## config.mk

```make
export PLATFORM = asap7
export DESIGN_NAME = nibble_sched_flat
export DESIGN_NICKNAME = d
export VERILOG_FILES = /design/src/rtl/nibble_pkg.sv /design/src/rtl/nibble_sched_if.sv /design/src/rtl/nibble_sched_rr_arb2.sv /design/src/rtl/nibble_sched.sv /design/src/flat_wrapper.sv
export SDC_FILE = /design/constraint.sdc
export NUM_CORES = 1
export LEC_CHECK = 0
export BUFFER_PORTS_ARGS = -buffer_cell BUFx2_ASAP7_75t_R
export CAP_MARGIN = 20
export CELL_PAD_IN_SITES_DETAIL_PLACEMENT = 0
export CELL_PAD_IN_SITES_GLOBAL_PLACEMENT = 2
export CORE_ASPECT_RATIO = 0.9
export CORE_MARGIN = 2.5
export CORE_UTILIZATION = 25
export CORNER = BC
export CTS_CLUSTER_SIZE = 28
export DETAILED_ROUTE_END_ITERATION = 8
export PLACE_DENSITY_LB_ADDON = 0.25
export SLEW_MARGIN = 25
export SYNTH_ARGS = -nofsm -noshare
export SYNTH_HDL_FRONTEND = slang
export SYNTH_HIERARCHICAL = 1
export SYNTH_MINIMUM_KEEP_SIZE = 0
export SYNTH_SLANG_ARGS = --single-unit
```

## constraint.sdc

```tcl
# times in ps, capacitances in fF
create_clock -name CLK -period 530 [get_ports CLK]
set_input_delay 106 -clock CLK [delete_from_list [all_inputs] [get_ports CLK]]
set_output_delay 106 -clock CLK [all_outputs]
set_load 5 [all_outputs]
```

## src/rtl/nibble_pkg.sv

```systemverilog
// Shared types and constants for the nibble scheduler: FSM encoding, widths,
// selector constants and a helper that replicates one nibble index into all fields.
package nibble_pkg;

    typedef enum logic {
        IDLE  = 1'b0,
        SHIFT = 1'b1
    } state_e;

    localparam int NIB_W   = 4;
    localparam int NIB_CNT = 8;
    localparam int SEL_W   = 3;

    localparam logic [SEL_W-1:0] IDX_TOP = SEL_W'(NIB_CNT - 1);

    localparam logic [NIB_W-1:0] SEL_AB_ALL_A = 4'h0;
    localparam logic [NIB_W-1:0] SEL_AB_ALL_B = 4'hF;

    // Every output bit k reads bit k of the same nibble, so all four fields carry idx.
    function automatic logic [NIB_W*SEL_W-1:0] fill_sel(input logic [SEL_W-1:0] idx);
        return {NIB_W{idx}};
    endfunction

endpackage

```

## src/rtl/nibble_sched_if.sv

```systemverilog
// Bus bundle between the requester FIFOs, the nibble datapath and the scheduler.
// Handshake: a word moves on a rising CLK edge where REQ_x & READY_x; READY_x is combinational.
interface nibble_sched_if;
    import nibble_pkg::*;

    logic        REQ_A;
    logic [31:0] DIN_A;
    logic        READY_A;
    logic        REQ_B;
    logic [31:0] DIN_B;
    logic        READY_B;

    logic [31:0] DATA_A;
    logic [31:0] DATA_B;
    logic [11:0] SEL_A;
    logic [11:0] SEL_B;
    logic [3:0]  SEL_AB;
    logic [3:0]  DATA_OUT;

    logic [3:0]  NIB_OUT;
    logic        NIB_VALID;
    logic        NIB_SRC;
    logic        NIB_LAST;

    state_e      DBG_STATE;
    logic [2:0]  DBG_IDX;

    modport master (
        input  REQ_A, DIN_A, REQ_B, DIN_B, DATA_OUT,
        output READY_A, READY_B, DATA_A, DATA_B, SEL_A, SEL_B, SEL_AB,
        output NIB_OUT, NIB_VALID, NIB_SRC, NIB_LAST, DBG_STATE, DBG_IDX
    );

    modport slave (
        output REQ_A, DIN_A, REQ_B, DIN_B, DATA_OUT,
        input  READY_A, READY_B, DATA_A, DATA_B, SEL_A, SEL_B, SEL_AB,
        input  NIB_OUT, NIB_VALID, NIB_SRC, NIB_LAST, DBG_STATE, DBG_IDX
    );

endinterface

```

## src/rtl/nibble_sched_rr_arb2.sv

```systemverilog
// Two-requester round-robin arbiter; after a transfer the pointer favours the loser.
module rr_arb2 (
    input  logic       clk_i,
    input  logic       rst_ni,
    input  logic [1:0] req_i,
    input  logic       enable_i,
    input  logic       advance_i,
    output logic [1:0] gnt_o
);

    logic ptr_q, ptr_d;  // 0 = A, 1 = B

    always_comb begin
        gnt_o = 2'b00;
        if (enable_i) begin
            case (req_i)
                2'b01:   gnt_o = 2'b01;
                2'b10:   gnt_o = 2'b10;
                2'b11:   gnt_o = ptr_q ? 2'b10 : 2'b01;
                default: gnt_o = 2'b00;
            endcase
        end
        ptr_d = ptr_q;
        if (advance_i && (gnt_o != 2'b00)) begin
            ptr_d = gnt_o[0];
        end
    end

    always_ff @(posedge clk_i or negedge rst_ni) begin
        if (!rst_ni) begin
            ptr_q <= 1'b0;
        end else begin
            ptr_q <= ptr_d;
        end
    end

endmodule

```

## src/rtl/nibble_sched.sv

```systemverilog
// Nibble scheduler: grants one 32-bit word at a time, walks its 8 nibbles MSB first
// through the datapath selectors and tags the datapath result as a nibble stream.
module nibble_sched
    import nibble_pkg::*;
#(
    parameter int DP_LAT = 1
) (
    input  logic           CLK,
    input  logic           RESET_L,
    nibble_sched_if.master bus
);

    state_e            state_q, state_d;
    logic [SEL_W-1:0]  idx_q, idx_d;
    logic              src_q, src_d;
    logic [31:0]       data_a_q, data_a_d;
    logic [31:0]       data_b_q, data_b_d;
    logic [11:0]       sel_a_q, sel_a_d;
    logic [11:0]       sel_b_q, sel_b_d;
    logic [3:0]        sel_ab_q, sel_ab_d;

    // {valid, src, last} of the nibble issued this cycle, then delayed to match the datapath.
    logic [2:0]        issue_d, issue_q;
    logic [2:0]        dly_q [DP_LAT];

    logic [1:0]        req, gnt;
    logic              grant_win, xfer, win_b;

    assign req       = {bus.REQ_B, bus.REQ_A};
    assign grant_win = (state_q == IDLE) || (idx_q == '0);

    rr_arb2 u_arb (
        .clk_i     (CLK),
        .rst_ni    (RESET_L),
        .req_i     (req),
        .enable_i  (grant_win),
        .advance_i (xfer),
        .gnt_o     (gnt)
    );

    assign bus.READY_A = gnt[0] & RESET_L;
    assign bus.READY_B = gnt[1] & RESET_L;
    assign xfer        = |(gnt & req) & RESET_L;
    assign win_b       = gnt[1];

    always_comb begin
        state_d  = state_q;
        idx_d    = idx_q;
        src_d    = src_q;
        data_a_d = data_a_q;
        data_b_d = data_b_q;
        sel_a_d  = sel_a_q;
        sel_b_d  = sel_b_q;
        sel_ab_d = sel_ab_q;
        if (xfer) begin
            state_d = SHIFT;
            idx_d   = IDX_TOP;
            src_d   = win_b;
            if (win_b) begin
                data_b_d = bus.DIN_B;
                sel_b_d  = fill_sel(IDX_TOP);
                sel_ab_d = SEL_AB_ALL_B;
            end else begin
                data_a_d = bus.DIN_A;
                sel_a_d  = fill_sel(IDX_TOP);
                sel_ab_d = SEL_AB_ALL_A;
            end
        end else if (state_q == SHIFT) begin
            if (idx_q != '0) begin
                idx_d = idx_q - 3'd1;
                if (src_q) begin
                    sel_b_d = fill_sel(idx_d);
                end else begin
                    sel_a_d = fill_sel(idx_d);
                end
            end else begin
                state_d = IDLE;
            end
        end
        issue_d = {state_q == SHIFT, src_q, (state_q == SHIFT) && (idx_q == '0)};
    end

    always_ff @(posedge CLK or negedge RESET_L) begin
        if (!RESET_L) begin
            state_q  <= IDLE;
            idx_q    <= IDX_TOP;
            src_q    <= 1'b0;
            data_a_q <= '0;
            data_b_q <= '0;
            sel_a_q  <= '0;
            sel_b_q  <= '0;
            sel_ab_q <= '0;
            issue_q  <= '0;
            for (int i = 0; i < DP_LAT; i++) begin
                dly_q[i] <= '0;
            end
        end else begin
            state_q  <= state_d;
            idx_q    <= idx_d;
            src_q    <= src_d;
            data_a_q <= data_a_d;
            data_b_q <= data_b_d;
            sel_a_q  <= sel_a_d;
            sel_b_q  <= sel_b_d;
            sel_ab_q <= sel_ab_d;
            issue_q  <= issue_d;
            dly_q[0] <= issue_q;
            for (int i = 1; i < DP_LAT; i++) begin
                dly_q[i] <= dly_q[i-1];
            end
        end
    end

    assign bus.DATA_A    = data_a_q;
    assign bus.DATA_B    = data_b_q;
    assign bus.SEL_A     = sel_a_q;
    assign bus.SEL_B     = sel_b_q;
    assign bus.SEL_AB    = sel_ab_q;
    assign bus.NIB_OUT   = bus.DATA_OUT;
    assign bus.NIB_VALID = dly_q[DP_LAT-1][2];
    assign bus.NIB_SRC   = dly_q[DP_LAT-1][1];
    assign bus.NIB_LAST  = dly_q[DP_LAT-1][0];
    assign bus.DBG_STATE = state_q;
    assign bus.DBG_IDX   = idx_q;

endmodule
```

## src/flat_wrapper.sv

```systemverilog
// flat-port wrapper written by rule: the top's interface ports become plain ports
module nibble_sched_flat import nibble_pkg::*;
#(
    parameter int DP_LAT = 1
)
  (CLK, RESET_L, bus_REQ_A, bus_DIN_A, bus_REQ_B, bus_DIN_B, bus_DATA_OUT, bus_READY_A, bus_READY_B, bus_DATA_A, bus_DATA_B, bus_SEL_A, bus_SEL_B, bus_SEL_AB, bus_NIB_OUT, bus_NIB_VALID, bus_NIB_SRC, bus_NIB_LAST, bus_DBG_STATE, bus_DBG_IDX);
  nibble_sched_if bus_i ();
  input  logic CLK;
  input  logic RESET_L;
  input wire logic [$bits(bus_i.REQ_A)-1:0] bus_REQ_A;
  input wire logic [$bits(bus_i.DIN_A)-1:0] bus_DIN_A;
  input wire logic [$bits(bus_i.REQ_B)-1:0] bus_REQ_B;
  input wire logic [$bits(bus_i.DIN_B)-1:0] bus_DIN_B;
  input wire logic [$bits(bus_i.DATA_OUT)-1:0] bus_DATA_OUT;
  output wire logic [$bits(bus_i.READY_A)-1:0] bus_READY_A;
  output wire logic [$bits(bus_i.READY_B)-1:0] bus_READY_B;
  output wire logic [$bits(bus_i.DATA_A)-1:0] bus_DATA_A;
  output wire logic [$bits(bus_i.DATA_B)-1:0] bus_DATA_B;
  output wire logic [$bits(bus_i.SEL_A)-1:0] bus_SEL_A;
  output wire logic [$bits(bus_i.SEL_B)-1:0] bus_SEL_B;
  output wire logic [$bits(bus_i.SEL_AB)-1:0] bus_SEL_AB;
  output wire logic [$bits(bus_i.NIB_OUT)-1:0] bus_NIB_OUT;
  output wire logic [$bits(bus_i.NIB_VALID)-1:0] bus_NIB_VALID;
  output wire logic [$bits(bus_i.NIB_SRC)-1:0] bus_NIB_SRC;
  output wire logic [$bits(bus_i.NIB_LAST)-1:0] bus_NIB_LAST;
  output wire logic [$bits(bus_i.DBG_STATE)-1:0] bus_DBG_STATE;
  output wire logic [$bits(bus_i.DBG_IDX)-1:0] bus_DBG_IDX;
  assign bus_i.REQ_A = bus_REQ_A;
  assign bus_i.DIN_A = bus_DIN_A;
  assign bus_i.REQ_B = bus_REQ_B;
  assign bus_i.DIN_B = bus_DIN_B;
  assign bus_i.DATA_OUT = bus_DATA_OUT;
  assign bus_READY_A = bus_i.READY_A;
  assign bus_READY_B = bus_i.READY_B;
  assign bus_DATA_A = bus_i.DATA_A;
  assign bus_DATA_B = bus_i.DATA_B;
  assign bus_SEL_A = bus_i.SEL_A;
  assign bus_SEL_B = bus_i.SEL_B;
  assign bus_SEL_AB = bus_i.SEL_AB;
  assign bus_NIB_OUT = bus_i.NIB_OUT;
  assign bus_NIB_VALID = bus_i.NIB_VALID;
  assign bus_NIB_SRC = bus_i.NIB_SRC;
  assign bus_NIB_LAST = bus_i.NIB_LAST;
  assign bus_DBG_STATE = bus_i.DBG_STATE;
  assign bus_DBG_IDX = bus_i.DBG_IDX;
  nibble_sched #(.DP_LAT(DP_LAT)) u_core (.CLK(CLK), .RESET_L(RESET_L), .bus(bus_i));
endmodule
```

==> results.sh, run 1 <==
export IMPL_cp_num_cells=6
export IMPL_cts_sinks=82
export IMPL_grt_max_degree=87
export IMPL_grt_pass1_vias=3835
export IMPL_finalCriticalPeriod_ps=388
export IMPL_crit_chain="AND2x4 > AOI21x1 > INVx4 > OA211x2 > AND2x2 > BUFx2"
export IMPL_cellPowerDensity_mw_per_mm2=18400
export IMPL_yosys_top_cells_count="INVx1, DFFASRHQNx1, AO21x1"
export IMPL_wl_per_cell_um=2.21
export IMPL_synth_top_area_frac=0.569
export IMPL_post_route_period_util=0.732
export IMPL_initialDrtViolationCount=110
export IMPL_worstSetupStartpointType="flop"
export IMPL_drt_wl_total_um=1580
export IMPL_numCtsBuffers=9
export IMPL_p_seq_frac=0.347
export IMPL_yosys_warnings=34
export IMPL_area_delta_synth_final_pct=31.3
export IMPL_htreeDepth=3
export IMPL_drtAntennaViolNets=0
export IMPL_rr_endpoint="u_core/bus.DATA_B[17]$_DFFE_PN0P_"
export IMPL_total_leakage_power_nw=30.9
export IMPL_ir_worst_vdd_uv=3950
export IMPL_setup_viol=0
export IMPL_synth_top_flop_cell="DFFASRHQNx1"
export IMPL_grt_setup_unrepaired="no"
export IMPL_clock_root_buffer="BUFx4"
export IMPL_synth_area_leaders="DFFASRHQNx1, AO21x1, INVx1, AND3x1, BUFx2"
export IMPL_cpLargestDelayFamily="simple AND/OR/NAND/NOR gates"
export IMPL_core_area_um2=213
export IMPL_rr_startpoint="u_core/bus.DBG_IDX[0]$_DFFE_PN1P_"
export IMPL_vias=4001
export IMPL_post_cts_setup_buffer_count=0
export IMPL_grt_overflow=0
export IMPL_multi_input_area_um2=16.0
export IMPL_critPathMaxStageDelay_ps=57
export IMPL_regArea_um2=31.1
export IMPL_ys_types=26
export IMPL_port_buffers=168
export IMPL_startpoint="u_core/bus.DBG_IDX[0]$_DFFE_PN1P_"
export IMPL_cpMaxStageDelayCell="DFFASRHQNx1"
export IMPL_syn_area_um2=54.7
export IMPL_num_io_pins=177
export IMPL_fillers=1100
export IMPL_hpwl_um=1210
export IMPL_crit_path_end="bus_READY_B"
export IMPL_ys_seq_elements=82
export IMPL_clock_path_buffers=2
export IMPL_synthCells=388
export IMPL_path_clk_slew_ps=20
export IMPL_die_h_um=19.0
export IMPL_clock_latency_ps=47
export IMPL_drc=0
export IMPL_initial_utilization=0.256
export IMPL_avgSynthCellArea_um2=0.141
export IMPL_internal_power_mw=0.721
export IMPL_vias_per_cell=5.60
export IMPL_dieArea_um2=392
export IMPL_crit_fanout=34
export IMPL_grt_pass1_wl_um=2290
export IMPL_fin_nets=679
export IMPL_outcome="completed"
export IMPL_pwr_share_clk=0.105
export IMPL_relSlewSlack=0.443
export IMPL_cts_resized=0
export IMPL_fin_tns_setup_ps=0
export IMPL_final_core_utilization=0.336
export IMPL_diodes=0
export IMPL_std_cell_rows=51
export IMPL_rr_worst_depth=7
export IMPL_max_freq_ghz=2.58
export IMPL_p_sw_frac=0.453
export IMPL_hold_viol=0
export IMPL_cp_arrival_ps=282
export IMPL_die_w_um=20.6
export IMPL_p_switching_mw=0.598
export IMPL_synth_top_cell_by_area="DFFASRHQNx1"
export IMPL_hold_class="flop to flop"
export IMPL_synth_yosys_seq_area_share=0.569
export IMPL_synthArstFlopShare=1.00
export IMPL_drt_pass1_iterations=3
export IMPL_critPathBufInv=2
export IMPL_post_synth_top_count_cell="INVx1"
export IMPL_gp_congestion=0.509
export IMPL_fin_worst_skew_ps=2.33
export IMPL_cap_violations=0
export IMPL_p_comb_frac=0.547
export IMPL_worstSetupPathType="flop to primary output"
export IMPL_drv_slew=0
export IMPL_final_layout_size_suffix_gt1_frac=0.337
export IMPL_end_kind="primary output"
export IMPL_track_usage=0.0477
export IMPL_ctsHoldBuffers=0
export IMPL_cp_required_ps=424
export IMPL_worst_pin_slew_ps=178
export IMPL_cts_tree="built"
export IMPL_r2r_slack_ps=184
## how the worst min path moves through the flow
stage                                 from                   endpoint  slack (ps)  cells after the start
3_3_place_gp   u_core/issue_q[0]$_DFF_PN0_  u_core/dly_q[0]$_DFF_PN0_          31                      1
2_1_floorplan  u_core/issue_q[0]$_DFF_PN0_  u_core/dly_q[0]$_DFF_PN0_          31                      1
4_1_cts        u_core/issue_q[0]$_DFF_PN0_  u_core/dly_q[0]$_DFF_PN0_          28                      1
6_report       u_core/issue_q[0]$_DFF_PN0_  u_core/dly_q[0]$_DFF_PN0_          29                      1
5_1_grt        u_core/issue_q[0]$_DFF_PN0_  u_core/dly_q[0]$_DFF_PN0_          29                      1
3_5_place_dp   u_core/issue_q[0]$_DFF_PN0_  u_core/dly_q[0]$_DFF_PN0_          31                      1
## layout by cell type, fill, tap and decap left out, types with 2 or more instances in the layout
cell type / netlist / final
AOI22x1: 7 / 7
NAND2x1: 5 / 5
INVx4: 1 / 2
XNOR2x2: 2 / 2
BUFx2: 38 / 169
INVx3: 1 / 4
AND3x1: 36 / 35
TIEHIx1: 2 / 82
DFFASRHQNx1: 82 / 82
AOI21x1: 2 / 2
BUFx4: 0 / 9
AO21x1: 69 / 69
NOR2x1: 31 / 31
OA211x2: 2 / 2
OA21x2: 5 / 5
AND2x4: 2 / 2
INVx1: 89 / 89
BUFx6f: 5 / 2
INVx5: 0 / 2
## routing by layer
layer,global-route usage,wire length [um]
M7,0,0
M6,0,0
M5,0.0216,111
M4,0.0484,276
M3,0.0751,581
M2,0.0944,605
## worst register-to-register path: cells and delay by family, from the launching register on
kind / cells / stage delay (ps)
AOI/OAI and AO/OA: 3 / 89
buffers and inverters: 1 / 12
DFF: 1 / 57
and+or+nand+nor: 3 / 175
## cells by family after synthesis
logic type,share of synthesized area
XOR/XNOR,0.00880
flip-flops,0.569
AND/OR/NAND/NOR,0.132
AO/OA/AOI/OAI,0.151
other,0.00160
buffers and inverters,0.138
## through the flow
step | cells | cell area [um^2] | total power, mW | hold WS (ps) | setup WS [ps]
after floorplan | 468 | 58.2 | 1.01 | 30.8 | 240
after global placement | 698 | 70.3 | 1.20 | 31.0 | 174
after detailed placement | 698 | 70.3 | 1.20 | 31.3 | 172
after CTS | 714 | 71.8 | 1.34 | 28.4 | 141
after global routing | 714 | 71.8 | 1.37 | 28.5 | 130
final | 714 | 71.8 | 1.32 | 28.5 | 142
## state kept, by name, summed over array words and instances, names as in the netlist
signal / count
u_core/bus.DATA_A: 32
u_core/bus.DATA_B: 32
u_core/bus.DBG_IDX: 3
u_core/bus.DBG_STATE: 1
u_core/bus.SEL_A: 3
u_core/bus.SEL_AB: 1
u_core/bus.SEL_B: 3
u_core/dly_q: 3
u_core/issue_q: 3
u_core/u_arb/ptr_q: 1
## power groups by stage
stage / clock (mW) / sequential [mW] / combinational (mW)
after floorplan: 0 / 0.459 / 0.550
after global placement: 0 / 0.465 / 0.732
after detailed placement: 0 / 0.467 / 0.733
after CTS: 0.144 / 0.459 / 0.736
after global routing: 0.150 / 0.464 / 0.760
final: 0.139 / 0.458 / 0.722
## layout make-up
cell class                      count  area share
Inverter                           91      0.0565
Tie cell                           82      0.0500
Clock inverter                      6     0.00711
Timing Repair Buffer              171       0.176
Tap cell                          102      0.0414
Clock buffer                       10      0.0138
Sequential cell                    82       0.433
Multi-Input combinational cell    170       0.222
No activity file was read; power rests on OpenSTA's default activity.
==> inputs of run 2 (changes only) <==
Settings changed: ABC_AREA set to 1.
Clock period 530 ps to 390 ps, I/O delays scaled along.
==> run 2 against run 1 <==
- combinational power is 50% higher
- critical endpoint unchanged
- via count is 2.4% lower
- worst setup slack worse by 74 ps
- largest power group unchanged
- synthesized cell count rose by 2.8%
- clock power is 50% higher
- register-to-register slack worse by 92 ps
- die area up 2.0%
- flip-flop and latch count unchanged
- final cell count up 2.1%
- total power is 48% higher
- final area up 3.3%
- critical path type unchanged
==> results.sh, run 2 <==
export IMPL_outcome="completed"
export IMPL_htreeDepth=3
export IMPL_drv_slew=0
export IMPL_rr_startpoint="u_core/bus.DBG_IDX[1]$_DFFE_PN1P_"
export IMPL_cts_tree="built"
export IMPL_ir_worst_vdd_uv=4830
export IMPL_initialDrtViolationCount=89
export IMPL_final_common_cell="BUFx2"
export IMPL_cts_sinks=82
export IMPL_setup_viol=0
export IMPL_crit_fanout=6
export IMPL_mostFrequentLayoutCells="BUFx2, INVx1, DFFASRHQNx1, TIEHIx1, NOR2x1"
export IMPL_hold_viol=0
export IMPL_dp_cells=713
export IMPL_startpoint="u_core/bus.DBG_IDX[1]$_DFFE_PN1P_"
export IMPL_drtAntennaViolNets=0
export IMPL_yosys_top_cells_count="INVx1, DFFASRHQNx1, NOR2x1"
export IMPL_gp_congestion=0.518
export IMPL_cpLargestDelayFamily="compound AO/OA/AOI/OAI gates"
export IMPL_die_w_um=20.8
export IMPL_finalCriticalPeriod_ps=322
export IMPL_core_area_um2=216
export IMPL_post_synth_top_count_cell="INVx1"
export IMPL_cellPowerDensity_mw_per_mm2=26300
export IMPL_post_route_period_util=0.826
export IMPL_hpwl_um=1190
export IMPL_dieArea_um2=400
export IMPL_synth_area_leaders="DFFASRHQNx1, NOR2x1, AO21x1, INVx1, BUFx2"
export IMPL_std_cell_rows=51
export IMPL_relSlewSlack=0.481
export IMPL_synthCells=399
export IMPL_clock_root_buffer="BUFx4"
export IMPL_area_delta_synth_final_pct=32.1
export IMPL_final_core_utilization=0.343
export IMPL_cp_required_ps=312
export IMPL_worstSetupPathType="flop to primary output"
export IMPL_synth_top_cell_by_area="DFFASRHQNx1"
export IMPL_path_clk_slew_ps=20
export IMPL_crit_chain="NAND2x1 > OAI21x1 > OA211x2 > NAND2x2 > INVx1 > BUFx2"
export IMPL_fin_tns_setup_ps=0
export IMPL_ys_types=23
export IMPL_fin_nets=694
export IMPL_drc=0
export IMPL_drt_pass1_iterations=2
export IMPL_cp_arrival_ps=244
export IMPL_worst_pin_slew_ps=166
export IMPL_post_cts_setup_buffer_count=0
export IMPL_synthArstFlopShare=1.00
export IMPL_critPathMaxStageDelay_ps=55
export IMPL_min_from="u_core/issue_q[1]$_DFF_PN0_"
export IMPL_grt_pass1_wl_um=2230
export IMPL_grt_overflow=0
export IMPL_ys_seq_elements=82
export IMPL_hold_class="flop to flop"
export IMPL_power_mw=1.95
export IMPL_cpMaxStageDelayCell="DFFASRHQNx1"
export IMPL_grt_max_degree=79
export IMPL_synth_top_flop_cell="DFFASRHQNx1"
export IMPL_cap_violations=0
export IMPL_port_buffers=168
export IMPL_vias=3903
export IMPL_drt_wl_total_um=1510
export IMPL_diodes=0
export IMPL_initial_utilization=0.259
export IMPL_ctsHoldBuffers=0
export IMPL_grt_pass1_vias=3727
export IMPL_num_io_pins=177
export IMPL_synth_top_area_frac=0.554
export IMPL_avgSynthCellArea_um2=0.141
export IMPL_numCtsBuffers=9
export IMPL_clock_path_buffers=2
export IMPL_synth_yosys_seq_area_share=0.554
export IMPL_wl_m2_um=612
export IMPL_clock_latency_ps=48
export IMPL_fin_worst_skew_ps=2.98
export IMPL_total_leakage_power_nw=32.1
export IMPL_final_layout_size_suffix_gt1_frac=0.332
export IMPL_grt_setup_unrepaired="no"
export IMPL_wl_per_cell_um=2.07
export IMPL_die_h_um=19.2
export IMPL_worstSetupStartpointType="flop"
export IMPL_fillers=1126
export IMPL_vias_per_cell=5.35
export IMPL_syn_area_um2=56.1
export IMPL_m4_length_um=263
export IMPL_cts_resized=0
export IMPL_critPathBufInv=2
export IMPL_track_usage=0.0459
export IMPL_m3_wirelength_um=487
export IMPL_instances_no_fill=729
export IMPL_max_freq_ghz=3.10
export IMPL_end_kind="primary output"
export IMPL_yosys_warnings=34
==> run 2: cell families after synthesis <==
family | count (synthesis) | synth area share
compound gates | 80 | 0.131
xor+xnor | 2 | 0.00571
buf+inv | 131 | 0.126
flops | 82 | 0.554
other cells | 2 | 0.00156
simple gates | 102 | 0.182
==> run 2: power breakdown <==
part | internal, mW | switching (mW) | leakage (nW)
logic | 0.413 | 0.667 | 21.1
clock network | 0.0954 | 0.113 | 1.35
registers | 0.553 | 0.112 | 9.58
total | 1.06 | 0.892 | 32.1
==> run 2: layout make-up <==
class                           count  area (um^2)  area share
Tie cell                           82         3.59      0.0484
Clock buffer                       13         1.47      0.0199
Multi-Input combinational cell    184         17.9       0.241
Timing Repair Buffer              172         12.8       0.173
Clock inverter                      3        0.262     0.00354
Inverter                           91         4.05      0.0546
Sequential cell                    82         31.1       0.419
Tap cell                          102         2.97      0.0401
==> run 2: path summary, 6_finish.rpt <==
check                                                          to  slack, ps  cells after the start
worst max-delay path                                  bus_READY_B         68                      6
worst min-delay path                    u_core/dly_q[1]$_DFF_PN0_         28                      1
worst max register to register   u_core/bus.DATA_B[2]$_DFFE_PN0P_         92                      8
worst min register to register          u_core/dly_q[1]$_DFF_PN0_         28                      1
max in group asynchronous       u_core/bus.DATA_B[24]$_DFFE_PN0P_        262                      2
min in group asynchronous          u_core/bus.DBG_STATE$_DFF_PN0_         34                      1
==> run 2: stage by stage <==
step / area [um^2] / hold slack [ps] / setup WS [ps]
after floorplan: 59.6 / 30.8 / 132
after global placement: 72.4 / 31.2 / 107
after detailed placement: 72.4 / 31.3 / 101
after CTS: 74.2 / 29.6 / 64.3
after global routing: 74.2 / 30.3 / 56.3
final: 74.2 / 28.4 / 67.8
==> run 2: metal layers <==
| layer | GRT usage | share of wire |
|---|---|---|
| M5 | 0.0290 | 0.097 |
| M7 | 0 | 0 |
| M4 | 0.0442 | 0.17 |
| M6 | 0.000151 | 0 |
| M2 | 0.0985 | 0.41 |
| M3 | 0.0614 | 0.32 |
==> inputs of run 3 (changes only) <==
Settings changed: ABC_AREA 1 to 0.
Clock period 390 ps to 330 ps, I/O delays scaled along.
==> run 3 against run 2 <==
- utilization down 0.28 points
- clock skew decreased by 0.40 ps
- critical endpoint unchanged
- critical path depth stayed put
- first-iteration DRC count unchanged
==> results.sh, run 3 (same netlist as run 1, synthesis figures left out) <==
export IMPL_grt_setup_unrepaired="no"
export IMPL_numCtsBuffers=9
export IMPL_initialDrtViolationCount=89
export IMPL_diodes=0
export IMPL_core_area_um2=213
export IMPL_cpMaxStageDelayCell="DFFASRHQNx1"
export IMPL_hold_viol=0
export IMPL_post_route_period_util=0.938
export IMPL_ir_worst_vdd_uv=6100
export IMPL_grtUsagem4=0.0497
export IMPL_drt_wl_total_um=1570
export IMPL_cp_arrival_ps=243
export IMPL_initial_utilization=0.256
export IMPL_area_delta_synth_final_pct=32.7
export IMPL_ctsHoldBuffers=0
export IMPL_end_kind="primary output"
export IMPL_instances_no_fill=720
export IMPL_port_buffers=168
export IMPL_gp_congestion=0.543
export IMPL_total_leakage_power_nw=31.7
export IMPL_die_w_um=20.6
export IMPL_worstSetupStartpointType="flop"
export IMPL_fin_tns_setup_ps=0
export IMPL_vias=3996
export IMPL_drt_pass1_iterations=4
export IMPL_cp_required_ps=264
export IMPL_die_h_um=19.0
export IMPL_drtAntennaViolNets=0
export IMPL_mostFrequentLayoutCells="BUFx2, INVx1, DFFASRHQNx1, TIEHIx1, AO21x1"
export IMPL_fin_worst_skew_ps=2.58
export IMPL_hold_class="input pin to async pin"
export IMPL_num_io_pins=177
export IMPL_setup_viol=0
export IMPL_grt_pass1_wl_um=2340
export IMPL_grt_overflow=0
export IMPL_timing_hold_ws_ps=26.7
export IMPL_crit_top_cell="AND2x4"
export IMPL_clock_latency_ps=47
export IMPL_worst_pin_slew_ps=122
export IMPL_grt_pass1_vias=3873
export IMPL_hpwl_um=1240
export IMPL_drv_slew=0
export IMPL_critPathBufInv=2
export IMPL_drc=0
export IMPL_busiest_layer="M2"
export IMPL_dp_cells=703
export IMPL_crit_chain="AND2x4 > AOI21x1 > INVx4 > OA211x2 > AND2x4 > BUFx2"
export IMPL_cts_tree="built"
export IMPL_crit_fanout=17
export IMPL_cap_violations=0
export IMPL_outcome="completed"
export IMPL_relSlewSlack=0.620
export IMPL_path_clk_slew_ps=19
export IMPL_fillers=1077
export IMPL_wl_per_cell_um=2.18
export IMPL_vias_per_cell=5.55
export IMPL_cellPowerDensity_mw_per_mm2=29600
export IMPL_grt_max_degree=52
export IMPL_htreeDepth=3
export IMPL_final_common_cell="BUFx2"
export IMPL_dieArea_um2=392
export IMPL_critPathMaxStageDelay_ps=56
export IMPL_std_cell_rows=51
export IMPL_m2_usage=0.0989
export IMPL_clock_path_buffers=2
export IMPL_track_usage=0.0487
export IMPL_final_layout_size_suffix_gt1_frac=0.343
export IMPL_worstSetupPathType="flop to primary output"
export IMPL_clock_root_buffer="BUFx4"
export IMPL_cts_sinks=82
export IMPL_finalCriticalPeriod_ps=309
export IMPL_fin_nets=685
export IMPL_cpLargestDelayFamily="flip-flops"
export IMPL_use_m3=0.0741
export IMPL_max_freq_ghz=3.23
==> run 3: cell types whose count changed in the layout (fill, tap and decap cells not counted), moves of 6 or more <==
cell and change:
AND3x1 +34, NAND2x1 -6, AOI22x1 +7, OAI21x1 -6
BUFx3 +8, NOR2x1 -42
==> run 3: what timing repair did <==
item                                    CTS  global route
endpoints found under the setup margin    0             1
resized for setup                         0             1
setup buffers                             0             1
==> run 3: path summary, 6_finish.rpt <==
path                                                         from                                 to  slack [ps]  depth (start not counted)
max in group asynchronous                                 RESET_L  u_core/bus.DBG_IDX[2]$_DFFE_PN1P_         189                          2
worst max-delay path            u_core/bus.DBG_IDX[0]$_DFFE_PN1P_                        bus_READY_B          21                          6
worst min register to register        u_core/issue_q[0]$_DFF_PN0_          u_core/dly_q[0]$_DFF_PN0_          29                          1
min in group CLK                                    bus_DIN_A[15]  u_core/bus.DATA_A[15]$_DFFE_PN0P_          28                          2
worst min-delay path                                      RESET_L     u_core/u_arb/ptr_q$_DFFE_PN0P_          27                          1
worst max register to register  u_core/bus.DBG_IDX[0]$_DFFE_PN1P_  u_core/bus.DATA_A[11]$_DFFE_PN0P_          61                          9
==> run 3: cell type report <==
cell class | instances | area, um^2 | area share
clock buffers | 13 | 1.47 | 0.0203
clock inverters | 3 | 0.262 | 0.00362
inverters | 91 | 4.05 | 0.0559
multi-input cells | 170 | 16.0 | 0.221
flip-flops and latches | 82 | 31.1 | 0.428
well taps | 102 | 2.97 | 0.0410
tie cells | 82 | 3.59 | 0.0494
repair buffers | 177 | 13.1 | 0.180
==> run 3: worst reg2reg max path: stages, from the launching register on <==
cell and delay [ps]:
DFFASRHQNx1 56, AND2x4 24, AOI21x1 19, INVx4 11, OA211x2 36, AND2x4 18
AND3x2 15, BUFx6f 22, NAND2x1 38, OA21x2 18
==> run 3: per-layer routing <==
| metal | share of wire | wire length (um) | up-vias |
|---|---|---|---|
| M4 | 0.18 | 275 | 91 |
| M2 | 0.39 | 604 | 2111 |
| M3 | 0.36 | 571 | 258 |
| M7 | 0 | 0 | - |
| M5 | 0.075 | 117 | 0 |
| M1 | - | - | 1536 |
| M6 | 0 | 0 | 0 |
==> run 3: per-stage QoR <==
| step | instance area (um^2) | util | worst slack (ps) | power (mW) |
|---|---|---|---|---|
| after floorplan | 58.2 | - | 81.3 | 1.62 |
| after global placement | 70.7 | 0.331 | 63.1 | 1.93 |
| after detailed placement | 70.7 | 0.331 | 61.3 | 1.93 |
| after CTS | 72.4 | 0.339 | 5.82 | 2.18 |
| after global routing | 72.6 | 0.340 | 12.4 | 2.24 |
| final | 72.6 | 0.340 | 20.6 | 2.15 |
==> run 3: power by group <==
group | leakage, nW | switching, mW | total (mW) | internal (mW)
combinational | 20.9 | 0.715 | 1.17 | 0.451
sequential | 9.47 | 0.105 | 0.738 | 0.633
clock | 1.35 | 0.132 | 0.245 | 0.112
total | 31.7 | 0.952 | 2.15 | 1.20
